File: config.mk
export PLATFORM = ihp-sg13g2
export DESIGN_NAME = enemy_sprite_drawer
export DESIGN_NICKNAME = d
export VERILOG_FILES = /design/src/rtl/enemy_gfx_pkg.sv /design/src/rtl/sprite_scan_counter.sv /design/src/rtl/enemy_sprite_drawer.sv
export SDC_FILE = /design/constraint.sdc
export NUM_CORES = 1
export LEC_CHECK = 0
export BUFFER_PORTS_ARGS = -buffer_cell sg13g2_buf_4
export CAP_MARGIN = 40
export CORE_MARGIN = 25
export CORE_UTILIZATION = 30
export CTS_BUF_LIST = sg13g2_buf_16
export CTS_CLUSTER_DIAMETER = 80
export CTS_CLUSTER_SIZE = 5
export DETAILED_ROUTE_END_ITERATION = 16
export HOLD_SLACK_MARGIN = 0.12
export MAX_ROUTING_LAYER = Metal4
export PLACE_DENSITY = 0.55
export SYNTH_ARGS = -nofsm -noshare
export SYNTH_HDL_FRONTEND = slang
export SYNTH_SLANG_ARGS = --single-unit
File: constraint.sdc
create_clock -name clk -period 2.13 [get_ports clk]
set_input_delay 0.3195 -clock clk [delete_from_list [all_inputs] [get_ports clk]]
set_output_delay 0.3195 -clock clk [all_outputs]
set_load 0.01 [all_outputs]
File: src/rtl/enemy_gfx_pkg.sv
// Shared screen geometry, 3-bit palette and drawer state encoding for the enemy graphics path.
package enemy_gfx_pkg;

    localparam int SCREEN_W = 160;
    localparam int SCREEN_H = 120;

    localparam logic [2:0] COLOUR_BLACK   = 3'b000;
    localparam logic [2:0] COLOUR_BLUE    = 3'b001;
    localparam logic [2:0] COLOUR_GREEN   = 3'b010;
    localparam logic [2:0] COLOUR_CYAN    = 3'b011;
    localparam logic [2:0] COLOUR_RED     = 3'b100;
    localparam logic [2:0] COLOUR_MAGENTA = 3'b101;
    localparam logic [2:0] COLOUR_YELLOW  = 3'b110;
    localparam logic [2:0] COLOUR_WHITE   = 3'b111;

    typedef enum logic [2:0] {
        ST_IDLE,
        ST_ERASE,
        ST_DRAW,
        ST_HBAR,
        ST_DONE
    } drawer_state_t;

    // Number of filled bar pixels, saturated to the bar width.
    function automatic logic [4:0] bar_fill(input logic [3:0] health, input int barW,
                                            input int healthMax);
        int fill;
        fill = (int'(health) * barW) / healthMax;
        if (fill > barW) fill = barW;
        return 5'(fill);
    endfunction

endpackage

File: src/rtl/sprite_scan_counter.sv
// Row-major x/y offset counter over a W x H rectangle, x fastest; shared by every drawer pass.
module sprite_scan_counter
    import enemy_gfx_pkg::*;
#(
    parameter int W = 8,
    parameter int H = 8
) (
    input  logic       clk,
    input  logic       rst,
    input  logic       clear,
    input  logic       step,
    output logic [3:0] xOff,
    output logic [4:0] yOff,
    output logic       last
);

    logic [3:0] xOff_q, xOff_d;
    logic [4:0] yOff_q, yOff_d;
    logic       xEnd;

    assign xEnd = (xOff_q == 4'(W - 1));

    always_comb begin
        xOff_d = xOff_q;
        yOff_d = yOff_q;
        if (clear) begin
            xOff_d = '0;
            yOff_d = '0;
        end else if (step) begin
            if (xEnd) begin
                xOff_d = '0;
                yOff_d = yOff_q + 5'd1;
            end else begin
                xOff_d = xOff_q + 4'd1;
            end
        end
    end

    always_ff @(posedge clk or posedge rst) begin
        if (rst) begin
            xOff_q <= '0;
            yOff_q <= '0;
        end else begin
            xOff_q <= xOff_d;
            yOff_q <= yOff_d;
        end
    end

    assign xOff = xOff_q;
    assign yOff = yOff_q;
    assign last = xEnd && (yOff_q == 5'(H - 1));

endmodule

File: src/rtl/enemy_sprite_drawer.sv
// Erases the enemy sprite at its previous position and redraws it, one VGA pixel write per clock.
// Optional health bar above the sprite is enabled by defining HEALTH_BAR_EN.
module enemy_sprite_drawer
    import enemy_gfx_pkg::*;
#(
    parameter int         SPRITE_W   = 8,
    parameter int         SPRITE_H   = 8,
    parameter logic [2:0] BG_COLOUR  = 3'b000,
    parameter int         HEALTH_MAX = 8
) (
    input  logic       clk,
    input  logic       reset,
    input  logic       drawReq,
    input  logic [7:0] enemyX,
    input  logic [6:0] enemyY,
    input  logic [2:0] colourIn,
    input  logic [3:0] health,
    input  logic [2:0] maxHealthColour,
    input  logic [2:0] currHealthColour,
    output logic [7:0] plotX,
    output logic [6:0] plotY,
    output logic [2:0] plotColour,
    output logic       plot,
    output logic       busy,
    output logic       done
);

`ifdef HEALTH_BAR_EN
    localparam int            ERASE_ROWS = SPRITE_H + 1;
    localparam drawer_state_t AFTER_DRAW = ST_HBAR;
    logic [3:0] newHealth_q;
    logic [4:0] fill;
    assign fill = bar_fill(newHealth_q, SPRITE_W, HEALTH_MAX);
`else
    localparam int            ERASE_ROWS = SPRITE_H;
    localparam drawer_state_t AFTER_DRAW = ST_DONE;
    logic unused_hbar;
    assign unused_hbar = ^{health, maxHealthColour, currHealthColour};
`endif

    drawer_state_t state_q, state_d, emit, nextPass;
    logic [7:0] newX_q, prevX_q, srcX;
    logic [6:0] newY_q, prevY_q, srcY;
    logic [2:0] newCol_q, srcCol;
    logic       prevValid_q;
    logic [7:0] plotX_q, plotX_d;
    logic [6:0] plotY_q, plotY_d;
    logic [2:0] plotCol_q, plotCol_d;
    logic       plot_q, plot_d, busy_q, busy_d, done_q, done_d;
    logic       accept, clear, step, passEnd, pixOn, rowEnd, last;
    logic [3:0] xOff;
    logic [4:0] yOff;
    logic [8:0] pixX;
    logic [7:0] pixY;
    logic [2:0] pixCol;

    sprite_scan_counter #(.W(SPRITE_W), .H(ERASE_ROWS)) u_scan (
        .clk  (clk),
        .rst  (reset),
        .clear(clear),
        .step (step),
        .xOff (xOff),
        .yOff (yOff),
        .last (last)
    );

    // The pass emitted at the next edge: on acceptance the first pixel leaves in the same edge.
    always_comb begin
        accept = (state_q == ST_IDLE) && drawReq && !busy_q;
        srcX   = accept ? enemyX   : newX_q;
        srcY   = accept ? enemyY   : newY_q;
        srcCol = accept ? colourIn : newCol_q;
        emit   = state_q;
        if (accept) emit = prevValid_q ? ST_ERASE : ST_DRAW;
        rowEnd   = (xOff == 4'(SPRITE_W - 1));
        pixX     = '0;
        pixY     = '0;
        pixCol   = '0;
        pixOn    = 1'b0;
        passEnd  = 1'b0;
        nextPass = ST_DONE;
        case (emit)
            ST_ERASE: begin
                pixOn    = 1'b1;
                pixX     = {1'b0, prevX_q} + {5'd0, xOff};
                pixY     = (yOff == 5'(SPRITE_H)) ? {1'b0, prevY_q} - 8'd2
                                                  : {1'b0, prevY_q} + {3'd0, yOff};
                pixCol   = BG_COLOUR;
                passEnd  = last;
                nextPass = ST_DRAW;
            end
            ST_DRAW: begin
                pixOn    = 1'b1;
                pixX     = {1'b0, srcX} + {5'd0, xOff};
                pixY     = {1'b0, srcY} + {3'd0, yOff};
                pixCol   = srcCol;
                passEnd  = rowEnd && (yOff == 5'(SPRITE_H - 1));
                nextPass = AFTER_DRAW;
            end
`ifdef HEALTH_BAR_EN
            ST_HBAR: begin
                pixOn    = 1'b1;
                pixX     = {1'b0, newX_q} + {5'd0, xOff};
                pixY     = {1'b0, newY_q} - 8'd2;
                pixCol   = ({1'b0, xOff} < fill) ? currHealthColour : maxHealthColour;
                passEnd  = rowEnd;
                nextPass = ST_DONE;
            end
`endif
            default: ;
        endcase

        state_d = state_q;
        clear   = 1'b0;
        step    = 1'b0;
        case (emit)
            ST_IDLE: clear = 1'b1;
            ST_DONE: begin
                state_d = ST_IDLE;
                clear   = 1'b1;
            end
            default: begin
                if (passEnd) begin
                    state_d = nextPass;
                    clear   = 1'b1;
                end else begin
                    state_d = emit;
                    step    = 1'b1;
                end
            end
        endcase

        // Wide coordinates let off-screen pixels clip instead of wrapping onto the screen.
        plotX_d   = pixX[7:0];
        plotY_d   = pixY[6:0];
        plotCol_d = pixCol;
        plot_d    = pixOn && (pixX < 9'(SCREEN_W)) && (pixY < 8'(SCREEN_H));
        busy_d    = accept || (state_q != ST_IDLE);
        done_d    = (state_q == ST_DONE);
    end

    always_ff @(posedge clk or posedge reset) begin
        if (reset) begin
            state_q     <= ST_IDLE;
            plotX_q     <= '0;
            plotY_q     <= '0;
            plotCol_q   <= '0;
            plot_q      <= 1'b0;
            busy_q      <= 1'b0;
            done_q      <= 1'b0;
            prevValid_q <= 1'b0;
            newX_q      <= '0;
            newY_q      <= '0;
            newCol_q    <= '0;
            prevX_q     <= '0;
            prevY_q     <= '0;
`ifdef HEALTH_BAR_EN
            newHealth_q <= '0;
`endif
        end else begin
            state_q   <= state_d;
            plotX_q   <= plotX_d;
            plotY_q   <= plotY_d;
            plotCol_q <= plotCol_d;
            plot_q    <= plot_d;
            busy_q    <= busy_d;
            done_q    <= done_d;
            if (accept) begin
                newX_q   <= enemyX;
                newY_q   <= enemyY;
                newCol_q <= colourIn;
`ifdef HEALTH_BAR_EN
                newHealth_q <= health;
`endif
            end
            if (state_q == ST_DONE) begin
                prevX_q     <= newX_q;
                prevY_q     <= newY_q;
                prevValid_q <= 1'b1;
            end
        end
    end

    assign plotX      = plotX_q;
    assign plotY      = plotY_q;
    assign plotColour = plotCol_q;
    assign plot       = plot_q;
    assign busy       = busy_q;
    assign done       = done_q;

endmodule

==> summary.md <==
| Metric | Value |
|---|---|
| Vias in the first global route | between 3k and 4k |
| First-pass GRT wire length | around 22000 µm |
| Internal reg-to-reg setup slack | between 200 and 300 ps |
| Clock transition at path regs | roughly 20 ps |
| Clk pwr share | a little under a third |
| Multiplexer share of the synthesized area | roughly a tenth |
| Bufs on Longest Clock Path | 2 |
| Crit path launch type | flop |
| Worst Path Arrival | 1970 ps |
| #FFs+latches synth | between 60 and 70 |
| Antenna viol nets, final | 0 |
| Placed Cells | 485 |
| Total power | 5.33 mW |
| Slew @ Worst Pin | between 300 and 400 ps |
| Reg-to-reg endpoint | plotX[7] |
| Fin Clk Skew | 5.91 ps |
| RSZ-0062 raised after global routing | no |
| Most frequent cells in the layout | dfrbpq_1 (67), buf_1 (43), buf_4 (41) |
| Total routed wirelength | 13700 µm |
| Endpoints failing hold | 0 |
| Avg WL per Cell | 26.6 µm |
| Fin. max-slew vios | 0 |
| CORE AREA | between 20000 and 25000 µm² |
| Status | finished, violations left |
| Setup_tns | 0 ps |
| Final setup viols | 0 |
| CTS Buf Count | 17 |
| Compound-Gate Fraction of Synth Area | 11.5% |
| Post-Layout Cell Count | 515 |
| PostCTS Resize Cnt | 0 |
| Failing checks | max-fanout violations |
| First DRT Iteration DRCs | 194 |
| Part of the power in registers | 44.7% |
| Syn Area/Cell | about 17 µm² |
| Logic pwr share | 24.8% |
| Antenna violations before repair | 0 |
| Tcrit/Tclk final | 88.2% |
| Most common cell after layout, fill and taps aside | dfrbpq_1 |
| Share of cells above drive strength 1 | 12.6% |
| IO Count | 52 |
| Setup Buffers After CTS | 0 |
| Ys Warns | 1 |
| Hold_buf cts | 0 |
| Vias | 3267 |
| Tap cells | 0 |
| Critical Path RT | around 2200 ps |
| Detailed-route vias per instance | 6.34 |
| Synthesized Nets | 459 |
| Worst-skew pair later-pin latency | ~210 ps |
| Yosys cell types | 32 |
| I/O Buffers | approximately 40 |
| Diode count | 0 |
| WS Path Type | reg -> reg |
| First-pass DRT Iterations | 4 |
| Max Cap Violations | 0 |
| Die footprint | 41700 µm² |
| Synth Cell Area | slightly above 7000 µm² |
| Reg2reg path depth | 8 |
| Setup crit end | plotX[7] |
| Maximum vdd drop | between 7 and 8 mV |
| Die width | 204 µm |
| Max-fanout violation count | 1 |
| Worst setup path start | busy |
| Synth Flop Type | dfrbpq_1 |
| Rows | 40 |
| Relative slew margins | 87.9% |
| Largest family of logic cells by synthesized area | simple AND/OR/NAND/NOR gates |
| Drt drc | 0 |
| Grt total ovfl | 0 |
| R2R Path Start | busy |
| Largest net degree at the start of global routing | 17 |
| Die height | 204 µm |
| Worst min path class | reg -> reg |
| Sw Ratio | between 20% and 30% |
| Xor and xnor area share after synthesis | around 4.7% |
| Fin nets | between 500 and 600 |
| CTS tree | done |
| Leakage dissipation | approximately 970 nW |
| Final min period | 1880 ps |
| Sw power | 1.34 mW |
| Dpl hpwl | about 11000 µm |
| Register area share after synthesis | a little under half |
| Root Driver | buf_16 |
| GRT Overall Usage | around 6.3% |
| Final Wtd Congestion | 0.602 |
| Max frequency | 532 MHz |
| Simple-gate area share of the yosys netlist | 21.4% |
| Critical Path Sink Type | flop |
| Worst-path fanout max | 7 |
| Pwr dens | 623 nW/µm² |
| Clk sink count | 67 |
| Layout area overhead | 20.1% |
| Internal power | 3.99 mW |
| Gate Count Post-Synth | 428 |
| Initial Util | 30.7% |
| H-tree depth | 4 |
## critical path, cell delays in order, from the launching register on
cell and delay [ps]:
dfrbpq_1 190, nand2b_1 230, o21ai_1 300, and3_1 190
a221oi_1 140, o21ai_1 240, nand3_1 180, a21oi_1 130
mux2_1 170
## metal layers
| layer | vias to the layer above | wire (µm) | global-route usage, % |
|---|---|---|---|
| Metal5 | - | 0 | - |
| Metal4 | 0 | 222 | 0.0421 |
| Metal3 | 57 | 6430 | 7.56 |
| Metal2 | 1499 | 7060 | 10.9 |
| Metal1 | 1711 | - | - |
## metrics by stage
stage	util, %	hold WS (ps)	area (µm²)	setup slack, ps
6_report	36.8	279	8560	251
4_1_cts	36.8	284	8560	280
5_1_grt	36.8	282	8560	72.0
2_1_floorplan	-	262	7130	432
3_5_place_dp	33.2	289	7710	107
3_3_place_gp	33.2	273	7710	131
## cell usage after synthesis (9+ instances only)
cell      count  share of area [%]
buf_1        14                1.4
dfrbpq_1     67                 46
nor2_1       33                3.4
inv_1        19                1.5
mux2_1       39                9.9
a221oi_1     13                2.6
nand4_1       9                1.4
and2_1       12                1.5
xnor2_1      16                3.3
or2_1        10                1.3
o21ai_1      27                3.4
nand3_1      21                2.7
nand2_1      40                4.1
a21oi_1      29                3.7
## worst min path at each step
stage                      startpoint     endpoint  slack (ps)  cells past startpoint
after floorplan             newY_q[6]   prevY_q[6]         260                      2
after global placement      newY_q[6]   prevY_q[6]         270                      2
after detailed placement    newY_q[6]   prevY_q[6]         290                      2
after CTS                   newY_q[6]   prevY_q[6]         280                      2
after global routing      colourIn[0]  newCol_q[0]         280                      2
final                       newY_q[6]   prevY_q[6]         280                      2
## area by class of cell
| cell class | instances | area [µm²] |
|---|---|---|
| Clock buffer | 17 | 771 |
| Clock inverter | 13 | 70.8 |
| Fill cell | 1489 | 14700 |
| Inverter | 19 | 103 |
| Multi-Input combinational cell | 311 | 3390 |
| Sequential cell | 67 | 3280 |
| Timing Repair Buffer | 88 | 943 |
## cells by family after synthesis
logic type / after synthesis
buffers and inverters: 50
xor gates and xnor gates: 23
and+or+nand+nor: 169
muxes: 39
AOI/OAI and AO/OA: 80
DFF: 67
## power by group through the flow
| stage | combinational [mW] | clock (mW) | sequential [mW] |
|---|---|---|---|
| global route | 1.48 | 1.71 | 2.42 |
| detailed placement | 1.33 | 0 | 2.39 |
| global placement | 1.31 | 0 | 2.39 |
| finish | 1.32 | 1.63 | 2.38 |
| floorplan | 0.920 | 0 | 2.36 |
| CTS | 1.34 | 1.66 | 2.38 |
## sequential cells by signal (all words and copies together), names as in the netlist, 4 cells and up
| register | cells |
|---|---|
| newX_q | 8 |
| newY_q | 7 |
| plotX | 8 |
| plotY | 7 |
| prevX_q | 8 |
| prevY_q | 7 |
| u_scan.xOff | 4 |
| u_scan.yOff | 5 |
Power figures use the tool's default switching activity.
